**config.mk**
```make
export PLATFORM = ihp-sg13g2
export DESIGN_NAME = mem_arbiter_flat
export DESIGN_NICKNAME = d
export VERILOG_FILES = /design/src/rtl/mem_arbiter_if.sv /design/src/rtl/mem_arbiter.sv /design/src/flat_wrapper.sv
export SDC_FILE = /design/constraint.sdc
export NUM_CORES = 1
export LEC_CHECK = 0
export BUFFER_PORTS_ARGS = -buffer_cell sg13g2_buf_2
export CAP_MARGIN = 10
export CORE_ASPECT_RATIO = 1.1
export CORE_MARGIN = 20
export CORE_UTILIZATION = 45
export CTS_CLUSTER_DIAMETER = 150
export CTS_CLUSTER_SIZE = 8
export DETAILED_ROUTE_END_ITERATION = 8
export GPL_TIMING_DRIVEN = 0
export PLACE_DENSITY = 0.92
export SYNTH_ARGS = -nofsm -noshare
export SYNTH_HDL_FRONTEND = slang
export SYNTH_SLANG_ARGS = --single-unit
export TNS_END_PERCENT = 10
```
**constraint.sdc**
```tcl
create_clock -name clk -period 0.9 [get_ports clk]
set_input_delay 0.045 -clock clk [delete_from_list [all_inputs] [get_ports clk]]
set_output_delay 0.045 -clock clk [all_outputs]
set_load 0.02 [all_outputs]
```
**src/rtl/mem_arbiter_if.sv**
```systemverilog
// rtl/mem_arbiter_if.sv - request/grant and memory bus bundle for mem_arbiter
// lock1 exists only when MEM_ARB_LOCK_EN is defined.
interface mem_arbiter_if #(
  parameter int AW = 32,
  parameter int DW = 32
);
  logic          req0;
  logic          req1;
  logic          we0;
  logic          we1;
  logic [AW-1:0] adr0;
  logic [AW-1:0] adr1;
  logic [DW-1:0] wd0;
  logic [DW-1:0] wd1;
  logic          gnt0;
  logic          gnt1;
  logic          rvalid0;
  logic          rvalid1;
  logic [DW-1:0] rd0;
  logic [DW-1:0] rd1;
`ifdef MEM_ARB_LOCK_EN
  logic          lock1;
`endif
  logic          MemWrite;
  logic [AW-1:0] Adr;
  logic [DW-1:0] WriteData;
  logic [DW-1:0] ReadData;

  modport slave (
    input  req0, req1, we0, we1, adr0, adr1, wd0, wd1,
`ifdef MEM_ARB_LOCK_EN
    input  lock1,
`endif
    output gnt0, gnt1, rvalid0, rvalid1, rd0, rd1,
    output MemWrite, Adr, WriteData,
    input  ReadData
  );

  modport master (
    output req0, req1, we0, we1, adr0, adr1, wd0, wd1,
`ifdef MEM_ARB_LOCK_EN
    output lock1,
`endif
    input  gnt0, gnt1, rvalid0, rvalid1, rd0, rd1,
    input  MemWrite, Adr, WriteData,
    output ReadData
  );
endinterface

```
**src/rtl/mem_arbiter.sv**
```systemverilog
// rtl/mem_arbiter.sv - two-port round-robin arbiter for a shared unified memory
// Optional port-1 burst lock when MEM_ARB_LOCK_EN is defined.
module mem_arbiter #(
  parameter int AW       = 32,
  parameter int DW       = 32,
  parameter int LOCK_MAX = 16
) (
  input  logic         clk,
  input  logic         reset,
  mem_arbiter_if.slave bus
);

  if (LOCK_MAX < 2) begin : g_lock_max_check
    $error("mem_arbiter: LOCK_MAX must be at least 2");
  end

  logic          last_q;
  logic          last_d;
  logic          g0;
  logic          g1;
  logic          rvalid0_q;
  logic          rvalid1_q;
  logic [DW-1:0] rd0_q;
  logic [DW-1:0] rd1_q;
  logic [AW-1:0] adr_mux;

`ifdef MEM_ARB_LOCK_EN
  typedef enum logic {UNLOCKED, LOCKED} lock_state_t;
  localparam int CW = $clog2(LOCK_MAX + 1);

  lock_state_t   state_q;
  lock_state_t   state_d;
  logic [CW-1:0] cnt_q;
  logic [CW-1:0] cnt_d;

  always_ff @(posedge clk) begin
    if (reset) begin
      state_q <= UNLOCKED;
      cnt_q   <= '0;
    end else begin
      state_q <= state_d;
      cnt_q   <= cnt_d;
    end
  end

  always_comb begin
    state_d = state_q;
    cnt_d   = cnt_q;
    g0      = 1'b0;
    g1      = 1'b0;
    if (!reset) begin
      case (state_q)
        UNLOCKED: begin
          if (bus.req0 && bus.req1) begin
            g0 = last_q;
            g1 = !last_q;
          end else begin
            g0 = bus.req0;
            g1 = bus.req1;
          end
          if (g1 && bus.lock1) begin
            state_d = LOCKED;
            cnt_d   = CW'(1);
          end
        end
        LOCKED: begin
          // Port 0 is held off for the whole burst.
          g1 = bus.req1;
          if (!bus.req1 || !bus.lock1) begin
            state_d = UNLOCKED;
            cnt_d   = '0;
          end else if (cnt_q == CW'(LOCK_MAX - 1)) begin
            state_d = UNLOCKED;
            cnt_d   = '0;
          end else begin
            cnt_d = cnt_q + CW'(1);
          end
        end
        default: begin
          state_d = UNLOCKED;
          cnt_d   = '0;
        end
      endcase
    end
  end
`else
  always_comb begin
    g0 = 1'b0;
    g1 = 1'b0;
    if (!reset) begin
      if (bus.req0 && bus.req1) begin
        g0 = last_q;
        g1 = !last_q;
      end else begin
        g0 = bus.req0;
        g1 = bus.req1;
      end
    end
  end
`endif

  // A burst ending at LOCK_MAX leaves last = 1, which already hands priority to port 0.
  always_comb begin
    last_d = last_q;
    if (g0) begin
      last_d = 1'b0;
    end else if (g1) begin
      last_d = 1'b1;
    end
  end

  always_comb begin
    adr_mux = '0;
    if (g0) begin
      adr_mux = bus.adr0;
    end else if (g1) begin
      adr_mux = bus.adr1;
    end
  end

  assign bus.gnt0      = g0;
  assign bus.gnt1      = g1;
  assign bus.Adr       = adr_mux;
  assign bus.MemWrite  = (g0 && bus.we0) || (g1 && bus.we1);
  assign bus.WriteData = g0 ? bus.wd0 : (g1 ? bus.wd1 : '0);

  always_ff @(posedge clk) begin
    if (reset) begin
      last_q    <= 1'b1;
      rvalid0_q <= 1'b0;
      rvalid1_q <= 1'b0;
      rd0_q     <= '0;
      rd1_q     <= '0;
    end else begin
      last_q    <= last_d;
      rvalid0_q <= g0 && !bus.we0;
      rvalid1_q <= g1 && !bus.we1;
      if (g0 && !bus.we0) begin
        rd0_q <= bus.ReadData;
      end
      if (g1 && !bus.we1) begin
        rd1_q <= bus.ReadData;
      end
    end
  end

  // Masking with reset drops a read whose result would land in a reset cycle.
  assign bus.rvalid0 = rvalid0_q && !reset;
  assign bus.rvalid1 = rvalid1_q && !reset;
  assign bus.rd0     = reset ? '0 : rd0_q;
  assign bus.rd1     = reset ? '0 : rd1_q;

endmodule

```
**src/flat_wrapper.sv**
```systemverilog
// flat-port wrapper written by rule: the top's interface ports become plain ports
module mem_arbiter_flat 
#(
  parameter int AW       = 32,
  parameter int DW       = 32,
  parameter int LOCK_MAX = 16
)
  (clk, reset, bus_req0, bus_req1, bus_we0, bus_we1, bus_adr0, bus_adr1, bus_wd0, bus_wd1, bus_gnt0, bus_gnt1, bus_rvalid0, bus_rvalid1, bus_rd0, bus_rd1, bus_MemWrite, bus_Adr, bus_WriteData, bus_ReadData);
  mem_arbiter_if #(.AW(AW), .DW(DW)) bus_i ();
  input  logic clk;
  input  logic reset;
  input wire logic [$bits(bus_i.req0)-1:0] bus_req0;
  input wire logic [$bits(bus_i.req1)-1:0] bus_req1;
  input wire logic [$bits(bus_i.we0)-1:0] bus_we0;
  input wire logic [$bits(bus_i.we1)-1:0] bus_we1;
  input wire logic [$bits(bus_i.adr0)-1:0] bus_adr0;
  input wire logic [$bits(bus_i.adr1)-1:0] bus_adr1;
  input wire logic [$bits(bus_i.wd0)-1:0] bus_wd0;
  input wire logic [$bits(bus_i.wd1)-1:0] bus_wd1;
  output wire logic [$bits(bus_i.gnt0)-1:0] bus_gnt0;
  output wire logic [$bits(bus_i.gnt1)-1:0] bus_gnt1;
  output wire logic [$bits(bus_i.rvalid0)-1:0] bus_rvalid0;
  output wire logic [$bits(bus_i.rvalid1)-1:0] bus_rvalid1;
  output wire logic [$bits(bus_i.rd0)-1:0] bus_rd0;
  output wire logic [$bits(bus_i.rd1)-1:0] bus_rd1;
  output wire logic [$bits(bus_i.MemWrite)-1:0] bus_MemWrite;
  output wire logic [$bits(bus_i.Adr)-1:0] bus_Adr;
  output wire logic [$bits(bus_i.WriteData)-1:0] bus_WriteData;
  input wire logic [$bits(bus_i.ReadData)-1:0] bus_ReadData;
  assign bus_i.req0 = bus_req0;
  assign bus_i.req1 = bus_req1;
  assign bus_i.we0 = bus_we0;
  assign bus_i.we1 = bus_we1;
  assign bus_i.adr0 = bus_adr0;
  assign bus_i.adr1 = bus_adr1;
  assign bus_i.wd0 = bus_wd0;
  assign bus_i.wd1 = bus_wd1;
  assign bus_gnt0 = bus_i.gnt0;
  assign bus_gnt1 = bus_i.gnt1;
  assign bus_rvalid0 = bus_i.rvalid0;
  assign bus_rvalid1 = bus_i.rvalid1;
  assign bus_rd0 = bus_i.rd0;
  assign bus_rd1 = bus_i.rd1;
  assign bus_MemWrite = bus_i.MemWrite;
  assign bus_Adr = bus_i.Adr;
  assign bus_WriteData = bus_i.WriteData;
  assign bus_i.ReadData = bus_ReadData;
  mem_arbiter #(.AW(AW), .DW(DW), .LOCK_MAX(LOCK_MAX)) u_core (.clk(clk), .reset(reset), .bus(bus_i));
endmodule
```
==> After elaboration in Yosys (flattened, before gate mapping) <==
Index checks and enable logic that the tools add are counted.
{ "totals": {"regBits": 67, "in_bits": 166} }
{ "op_classes": {"reduce_logical": 13, "n_mux": 12} }
{ "op_table": {"columns": ["cell", "count"], "rows": [
  ["$mux W32", 6],
  ["$logic_and A1 B1 Y1", 7],
  ["$mux W1", 6],
  ["$logic_not A1 Y1", 4],
  ["$reduce_bool A2 Y1", 1],
  ["$logic_or A1 B1 Y1", 1]
]} }

==> Longest topological paths before layout <==
Gate-level depths: netlist of run 1.
{ "depth": {"ltp_word": 5, "depth_mapped": 6} }

==> Worst setup path before layout of run 1 <==
OpenSTA, ideal clock, no wires.
{ "synth_timing": {"path_type": "reg-to-reg", "startpoint": "register u_core.last_q", "endpoint": "register u_core.rd0_q[1]", "stages_incl_launch_ff": 5, "required_time_ps": 778, "setup_ps": 122, "t_arrival_ps": 674, "period_less_slack_ps": 797, "setup_slack_ps": 103, "cell_sequence": "dfrbpq_1 nor2b_2 nor2_2 buf_8 mux2_1"} }
{ "synth_via": {"elab_chain_len": 3} }
{ "synth_rtl": {"columns": ["item", "line", "rtl"], "rows": [
  ["start: declaration", "mem_arbiter.sv:17", "logic last_q;"],
  ["start signal: assignment", "mem_arbiter.sv:135", "last_q <= last_d;"],
  ["$mux W1", "mem_arbiter.sv:91", "if (bus.req0 && bus.req1) begin"],
  ["$mux W1", "mem_arbiter.sv:90", "if (!reset) begin"],
  ["$logic_and A1 B1 Y1", "mem_arbiter.sv:138", "if (g0 && !bus.we0) begin"],
  ["end signal: assignment", "mem_arbiter.sv:139", "rd0_q <= bus.ReadData;"],
  ["end: declaration", "mem_arbiter.sv:23", "logic [DW-1:0] rd0_q;"]
]} }
Every way passes these cells.
A chain may end at the register's enable or synchronous reset.

==> Worst setup path in the final report of run 1 <==
{ "layout_timing": {"startpoint": "register u_core.last_q", "endpoint": "output port bus_Adr[11]"} }
{ "layout_via": {"elab_chain_len": 5} }
{ "layout_rtl": {"columns": ["item", "line", "rtl"], "rows": [
  ["$logic_not A1 Y1", "mem_arbiter.sv:93", "g1 = !last_q;"],
  ["$mux W1", "mem_arbiter.sv:91", null],
  ["$mux W1", "mem_arbiter.sv:90", null],
  ["$mux W32", "mem_arbiter.sv:116", "end else if (g1) begin"],
  ["$mux W32 (*)", "mem_arbiter.sv:114", "if (g0) begin"],
  ["end: declaration", "flat_wrapper.sv:27", "output wire logic [$bits(bus_i.Adr)-1:0] bus_Adr;"]
]} }
Every way passes the cells marked *; elsewhere a longest branch is shown, timed or not.

==> metrics.yaml, run 1 <==
post-route-drc-count: 0
crit_required_ns: 0.85
setup_ws_ns: -0.385
routed-wl-metal3_mm: 13.2
rr_worst_depth: 7
die_h_um: 176
dp.cells: 880
synth_cells: 479
drv_fanout: 1
synth.distinct_cells: 20
timing.fmax_mhz: 778
violations: "max-fanout violations, negative setup slack"
wl_mm: 27.6
areaGrowthSynthToFinish_pct: 69.7
vias: 4868
total_power_mw: 8.19
leakage_nw: 359
path_common_cell: "buf_8"
drive_gt1_frac: 0.423
tapCellCount: 0
initialDrtViolationCount: 278
cp_slowest_cell: "dfrbpq_2"
hold_path.class: "input port to flop"
start_util: 0.465
cts_num_sinks: 67
wl_metal4_um: 983
crit_path_cell_trace: "nor2b_2 -> nand2b_2 -> buf_8 -> buf_1 -> buf_8 -> buf_8 -> o21ai_1 -> buf_2"
die_w_um: 164
worst_slew_pin_slew_ns: 0.221
netlist_area_um2: 7620
ys_ff_latch: 67
crit_path_start_kind: "flop"
grt_pass1_vias: 4940
critPathMaxFanout: 8
maxSlewHeadroom: 0.912
place_area_um2: 11100
core_area_um2: 16400
vdd_ir_drop_max_uv: 10600
final_cells: 954
ios: 299
wl_metal2_mm: 13.4
fin_crit_sh: 1.43
dp_hpwl_mm: 21.6
clk_path_buf_depth: 2
grt_usage: 0.124
cts_tree: "done"
dr.pass1.iters: 4
end_kind: "output port"
final_nets: 1109
whs_path_depth: 4
diodes: 0
clk_pin_slew_ns: 0.03
grt_max_degree: 17
final_area_um2: 12900
synth_top_area_cell: "dfrbpq_1"
finalCriticalPeriod_ns: 1.28
grt_setup_unrepaired: "yes"
crit_type: "flop to output port"
vias_per_cell: 5.10
slowest_delay_ns: 0.20
skew_ns: 0.00391
finalSetupViolCount: 127
worstPathArrival_ns: 1.24
antenna_found_initial: 0
synth_top_area_share: 0.431
grt_overflow: 0
detail-route-antenna-nets: 0
die_area_um2: 28900
hold_viol: 0
synth.area.top_cells: "dfrbpq_1, mux2_1, nor2b_1"
ys_seq_area_frac: 0.431
row_count: 35
htree_num_levels: 4
drv_cap: 0
cts_root_buffer: "buf_4"
io_buffers: 297
synth_area_per_cell_um2: 15.9
clock_latency_ns: 0.33
worst_hold_slack_ns: 0.0488
wl_per_cell_um: 28.9
p_per_area_nw_per_um2: 634
grt_pass1_wl_mm: 38.4
status: "complete, but fails checks"
yosysWarningCount: 1
gp_congestion: 0.665
cts_inserted_buffers: 17
fin_setup_tns_ns: -28.11
slew_viol_final: 0
through the flow:
step / utilization / setup WS (ns)
after floorplan: - / 0.103
after global placement: 0.658 / -0.0302
after detailed placement: 0.675 / -0.390
after CTS: 0.777 / -0.426
after global routing: 0.789 / -0.475
final: 0.789 / -0.385
power breakdown:
group	internal, mW	switching [mW]
registers	4.19	0.0252
clock network	1.38	0.867
logic	0.953	0.770
total	6.53	1.66
state kept, by name, summed over array words and instances (netlist names):
register,flops
u_core.last_q,1
u_core.rvalid1_q,1
u_core.rd1_q,32
u_core.rd0_q,32
u_core.rvalid0_q,1
path summary, 6_finish.rpt:
path / startpoint / to / slack, ns
worst max-delay path: u_core.last_q / bus_Adr[11] / -0.38
worst min-delay path: bus_req1 / u_core.rvalid0_q / 0.05
worst max register to register: u_core.last_q / u_core.rd1_q[28] / -0.13
worst min register to register: u_core.last_q / u_core.last_q / 0.37
cell usage after synthesis:
cell type / count
nor2b_1: 99
dfrbpq_1: 67
inv_1: 66
o21ai_1: 66
nand3_1: 65
mux2_1: 64
buf_2: 15
buf_8: 13
buf_4: 9
buf_1: 3
nand2b_2: 2
nor2b_2: 2
and2_1: 1
nand2_2: 1
nand2b_1: 1
nand3b_1: 1
nor2_1: 1
nor2_2: 1
nor3_1: 1
tiehi: 1
cells by family (layout without fill, tap and decap cells):
group | count (synthesis) | after routing | synth area share
DFF | 67 | 67 | 0.431
and+or+nand+nor | 175 | 175 | 0.212
AOI/OAI and AO/OA | 66 | 66 | 0.0786
muxes | 64 | 64 | 0.152
other | 1 | 67 | 0.000953
buffers and inverters | 106 | 515 | 0.125
routing by layer:
metal | vias up | track usage | share of wire
Metal5 | - | 0 | 0.0013
Metal4 | 4 | 0.00140 | 0.036
Metal3 | 181 | 0.208 | 0.48
Metal2 | 2196 | 0.295 | 0.49
Metal1 | 2487 | - | -
repair_timing:
item,4_1_cts,5_1_grt
hold buffers,32,2
hold endpoints to repair,60,3
setup endpoints to repair,160,149
setup buffers,6,4
resized for setup,78,24
pin swaps,15,9
critical path, delay by kind of cell (launching register included):
kind / cells / cell delay [ns]
AND/OR/NAND/NOR: 2 / 0.15
flip-flops: 1 / 0.20
buffers and inverters: 5 / 0.46
AO/OA/AOI/OAI: 1 / 0.10
cells in the final DEF (no fill, tap or decap), types with 2 or more instances in the layout:
master / Yosys / routed
buf_4: 9 / 15
nor2b_2: 2 / 16
buf_2: 15 / 316
nor2_2: 1 / 2
dlygate4sd3_1: 0 / 34
o21ai_1: 66 / 66
mux2_1: 64 / 64
buf_8: 13 / 35
inv_1: 66 / 78
tiehi: 1 / 67
nor2b_1: 99 / 85
dfrbpq_1: 67 / 66
nand2b_2: 2 / 2
buf_16: 0 / 15
nand3_1: 65 / 65
buf_1: 3 / 21
final cells by class:
| cell class | instances | area, um^2 |
|---|---|---|
| clock inverters | 13 | 70.8 |
| repair buffers | 379 | 4180 |
| tie cells | 67 | 486 |
| multi-input cells | 305 | 3430 |
| fillers | 604 | 3460 |
| plain buffers | 40 | 729 |
| inverters | 66 | 361 |
| clock buffers | 17 | 392 |
| flip-flops and latches | 67 | 3280 |
No activity file was read; power rests on OpenSTA's default activity.
==> run 2: changes to the inputs <==
--- a/config.mk
+++ b/config.mk
@@ -5,14 +5,14 @@
 export SDC_FILE = /design/constraint.sdc
 export NUM_CORES = 1
 export LEC_CHECK = 0
-export BUFFER_PORTS_ARGS = -buffer_cell sg13g2_buf_2
-export CAP_MARGIN = 10
+export CAP_MARGIN = 20
 export CORE_ASPECT_RATIO = 1.1
 export CORE_MARGIN = 20
-export CORE_UTILIZATION = 45
+export CORE_UTILIZATION = 63
 export CTS_CLUSTER_DIAMETER = 150
 export CTS_CLUSTER_SIZE = 8
 export DETAILED_ROUTE_END_ITERATION = 8
+export DONT_BUFFER_PORTS = 1
 export GPL_TIMING_DRIVEN = 0
 export PLACE_DENSITY = 0.92
 export SYNTH_ARGS = -nofsm -noshare
==> run 2 against run 1 <==
Net effect:
- the flow finishes with violations (negative hold slack, max-fanout violations, negative setup slack)
- utilization up 10 points
- worst setup slack worse by 0.056 ns
- sequential power barely moved
- sequential cell count stayed put
- non-clock buffer count fell by 296
- final cell count is 31% lower
==> metrics.yaml, run 2 (synthesis results as in run 1) <==
die_w_um: 145
skew_ns: 0.00855
timing.fmax_mhz: 746
finalSetupViolCount: 130
detail-route-antenna-nets: 0
pre_cts_slack_ns: -0.411
slew_viol_final: 0
finalCriticalPeriod_ns: 1.34
cts_tree: "done"
die_area_um2: 22500
wl_metal4_mm: 2.62
grt_pass1_wl_mm: 37.7
critPathMaxFanout: 7
fin_crit_sh: 1.49
worst_hold_slack_ns: -0.137
cts_hold_buf: 34
reg.largest.list: "u_core.rd0_q x32, u_core.rd1_q x32"
io_buffers: 0
hold_path.class: "input port to flop"
whs_path_depth: 2
r2r_start: "u_core.last_q"
crit_required_ns: 0.85
diodes: 0
clk_path_buf_depth: 2
wl_metal2_mm: 12.8
crit_path_start_kind: "flop"
leakage_nw: 190
worstPathArrival_ns: 1.30
end_kind: "output port"
slowest_delay_ns: 0.24
grt_overflow: 0
hold_viol: 2
rr_worst_depth: 6
drv_fanout: 1
clock_latency_ns: 0.34
path_common_cell: "buf_16"
grt_usage: 0.159
post-route-drc-count: 0
grt_setup_unrepaired: "yes"
worst_slew_pin_slew_ns: 0.368
row_count: 29
holdCritStartpoint: "bus_req1"
final_common_cell: "inv_1"
ios: 299
initialDrtViolationCount: 428
rrSetupSlack_ns: -0.12
vdd_ir_drop_max_uv: 8600
cp_slowest_cell: "o21ai_1"
dp_hpwl_mm: 18.7
status: "complete, but fails checks"
min_to: "u_core.last_q"
wl_per_cell_um: 41.3
p_per_area_nw_per_um2: 770
vias_per_cell: 6.64
gp_congestion: 0.758
antenna_found_initial: 0
areaGrowthSynthToFinish_pct: 34.3
n_fill_cell: 294
grt_max_degree: 17
die_h_um: 155
drive_gt1_frac: 0.175
htree_num_levels: 4
final_nets: 813
tapCellCount: 0
grt_pass1_vias: 4353
maxSlewHeadroom: 0.853
final_cell_mix: "inv_1, nor2b_1, tiehi"
clk_pin_slew_ns: 0.03
vias: 4369
cts_inserted_buffers: 17
crit_type: "flop to output port"
wl_mm: 27.2
start_util: 0.664
dr.pass1.iters: 4
violations: "negative hold slack, max-fanout violations, negative setup slack"
setup_ws_ns: -0.441
crit_path_cell_trace: "nor2b_2 -> nand2b_2 -> buf_8 -> buf_16 -> buf_16 -> buf_16 -> buf_1 -> o21ai_1"
cts_num_sinks: 67
regToRegEndpoint: "u_core.rd0_q[11]"
cts_root_buffer: "buf_4"
core_area_um2: 11500
routed-wl-metal3_mm: 11.6
fin_setup_tns_ns: -28.10
drv_cap: 0
==> run 2: changes by cell type in the layout (fill, tap and decap cells not counted), moves of 2 or more <==
| cell | delta |
|---|---|
| buf_8 | -2 |
| buf_2 | -294 |
| buf_1 | +4 |
| nor2b_2 | +11 |
| buf_4 | -4 |
| nor2b_1 | -11 |
==> run 2: critical path: cells and delay by family (launching register included) <==
kind | cells | cell delay, ns
flops | 1 | 0.20
buf+inv | 5 | 0.38
simple gates | 2 | 0.15
compound gates | 1 | 0.24
==> run 2: where the power goes <==
group,switching (mW),internal (mW)
logic,0.700,0.638
registers,0.0323,4.19
clock network,0.932,1.38
total,1.66,6.21
==> run 2: layout make-up <==
cell class / instances / area, um^2 / share of cell area
Inverter: 66 / 365 / 0.0357
Clock buffer: 17 / 392 / 0.0383
Timing Repair Buffer: 83 / 1450 / 0.142
Clock inverter: 13 / 70.8 / 0.00692
Sequential cell: 67 / 3280 / 0.321
Tie cell: 67 / 486 / 0.0476
Buffer: 40 / 713 / 0.0697
Multi-Input combinational cell: 305 / 3460 / 0.339
==> run 2: per-stage QoR <==
stage,utilization,power (mW),cell area (um^2),cells
6_report,0.891,7.88,10200,658
5_1_grt,0.891,8.07,10200,658
4_1_cts,0.865,7.68,9920,648
3_5_place_dp,0.726,5.21,8330,577
3_3_place_gp,0.706,5.15,8090,545
2_1_floorplan,-,5.01,8090,545
==> run 2: layer usage <==
layer | share of wire | up-vias | GRT usage
Metal1 | - | 1888 | -
Metal2 | 0.47 | 2132 | 0.403
Metal3 | 0.43 | 340 | 0.234
Metal4 | 0.096 | 9 | 0.0230
Metal5 | 0.0032 | - | 0
==> run 2: timing repair <==
| action | 4_1_cts | 5_1_grt |
|---|---|---|
| gates resized for setup | 62 | 44 |
| endpoints found under the hold margin | 66 | 2 |
| pin swaps | 7 | 7 |
| setup buffers | 7 | 4 |
| setup endpoints to repair | 162 | 171 |
==> run 2: worst max path at each step <==
stage	start	end	slack, ns	cells past startpoint
floorplan	u_core.last_q	u_core.rd0_q[1]	0.10	4
detailed placement	u_core.last_q	bus_Adr[28]	-0.41	7
finish	u_core.last_q	bus_Adr[7]	-0.44	8
global placement	u_core.last_q	bus_Adr[11]	-0.04	5
CTS	u_core.last_q	bus_Adr[0]	-0.41	7
global route	u_core.last_q	bus_Adr[11]	-0.52	7
==> run 3: changes to the inputs <==
==> constraint.sdc (replaced) <==
create_clock -name clk -period 0.9 [get_ports clk]
set_input_delay 0.09 -clock clk [delete_from_list [all_inputs] [get_ports clk]]
set_output_delay 0.09 -clock clk [all_outputs]
set_load 0.02 [all_outputs]
==> run 3 against run 2 <==
Net effect:
- the run ends with max-fanout violations, negative setup slack unresolved
- fmax shrank 4.9%
- combinational power grew 5%
- clock skew grew 0.0043 ns
- wire length up 8.9%
- total power is 1.3% higher
- non-clock buffer count grew 1
- global-route usage up 0.46 points
- utilization is 1.8 points higher
- clock power hardly changed
- critical path depth decreased by 1
- largest power group unchanged
- highest routed layer unchanged
==> metrics.yaml, run 3 (synthesis results as in run 1) <==
io_buffers: 0
crit_path_start_kind: "flop"
r2r_start: "u_core.last_q"
cp_top_family: "buffers and inverters"
final_cells: 659
end_kind: "output port"
vias_per_cell: 6.98
row_count: 29
slowest_delay_ns: 0.31
setup_ws_ns: -0.510
grt_pass1_wl_mm: 38.5
regToRegEndpoint: "u_core.rd0_q[21]"
rr_worst_depth: 7
grt_setup_unrepaired: "yes"
grt_overflow: 0
path_buf_inv: 4
crit_path_cell_trace: "nor2b_2 -> nand2b_2 -> buf_8 -> buf_16 -> buf_8 -> buf_16 -> o21ai_1"
finalCoreUtilization: 0.909
worst_slew_pin_slew_ns: 0.380
post-route-drc-count: 0
p_per_area_nw_per_um2: 765
die_h_um: 155
wl_mm: 29.6
drv_cap: 0
holdCritStartpoint: "bus_req0"
crit_required_ns: 0.81
grt_usage: 0.163
timing.fmax_mhz: 709
leakage_nw: 190
total_power_mw: 7.98
violations: "max-fanout violations, negative setup slack"
htree_num_levels: 4
areaGrowthSynthToFinish_pct: 37.0
hold_path.class: "input port to flop"
cp_slowest_cell: "o21ai_1"
diodes: 0
crit_type: "flop to output port"
cts_inserted_buffers: 17
fin_setup_tns_ns: -34.07
grt_max_degree: 17
ios: 299
antenna_found_initial: 0
place_area_um2: 8330
finalCriticalPeriod_ns: 1.41
final_cell_mix: "inv_1, tiehi, o21ai_1, dfrbpq_1, nand3_1"
die_area_um2: 22500
status: "complete, but fails checks"
pre_cts_slack_ns: -0.456
vdd_ir_drop_max_uv: 8030
initialDrtViolationCount: 507
maxSlewHeadroom: 0.849
dp_hpwl_mm: 18.7
worstPathArrival_ns: 1.32
die_w_um: 145
detail-route-antenna-nets: 0
drv_fanout: 1
cts_root_buffer: "buf_4"
whs_path_depth: 3
grt_pass1_vias: 4399
worst_hold_slack_ns: 0.0527
critPathMaxFanout: 8
vias: 4603
clk_path_buf_depth: 2
drive_gt1_frac: 0.231
final_nets: 814
dr.pass1.iters: 4
min_to: "u_core.rd0_q[0]"
slew_viol_final: 0
start_util: 0.664
reg.largest.list: "u_core.rd0_q x32, u_core.rd1_q x32"
cts_tree: "done"
core_area_um2: 11500
rrSetupSlack_ns: -0.18
clock_latency_ns: 0.34
fin_crit_sh: 1.57
gp_congestion: 0.758
cts_num_sinks: 67
wl_per_cell_um: 44.9
skew_ns: 0.0129
final_area_um2: 10400
tapCellCount: 0
finalSetupViolCount: 128
hold_viol: 0
dp.cells: 577
final_common_cell: "inv_1"
clk_pin_slew_ns: 0.03
==> run 3: worst max-delay path by stage <==
stage | start | end | slack [ns] | depth (start not counted)
2_1_floorplan | u_core.last_q | bus_Adr[0] | 0.07 | 5
3_3_place_gp | u_core.last_q | bus_Adr[11] | -0.09 | 5
3_5_place_dp | u_core.last_q | bus_Adr[28] | -0.46 | 7
4_1_cts | u_core.last_q | bus_Adr[0] | -0.46 | 7
5_1_grt | u_core.last_q | bus_Adr[6] | -0.55 | 8
6_report | u_core.last_q | bus_Adr[12] | -0.51 | 7
==> run 3: worst register-to-register path: cells and delay by family (launching register included) <==
family,cells,stage delay (ns)
simple gates,2,0.23
buf+inv,4,0.37
mux,1,0.18
flops,1,0.20
==> run 3: cell type report <==
cell class | count | area (um^2)
multi-input cells | 305 | 3590
flip-flops and latches | 67 | 3280
repair buffers | 84 | 1530
fillers | 244 | 1040
plain buffers | 40 | 715
tie cells | 67 | 486
clock buffers | 17 | 392
inverters | 66 | 365
clock inverters | 13 | 70.8
==> run 3: timing repair <==
item	4_1_cts	5_1_grt
setup buffers	8	4
cloned	0	0
pin swaps	7	9
hold endpoints to repair	65	0
hold buffers	34	0
gates resized for setup	92	58
endpoints found under the setup margin	163	186
==> run 3: metal layers <==
metal | part of all wire | global-route usage | routed length [um] | vias to the layer above
Metal5 | 0.0033 | 0 | 98 | -
Metal4 | 0.12 | 0.0312 | 3560 | 12
Metal3 | 0.42 | 0.232 | 12400 | 447
Metal2 | 0.46 | 0.420 | 13600 | 2248
Metal1 | - | - | - | 1896
==> run 3: power by group <==
group | total, mW | internal (mW) | switching (mW)
Sequential | 4.23 | 4.19 | 0.0349
Combinational | 1.41 | 0.675 | 0.740
Clock | 2.33 | 1.38 | 0.951
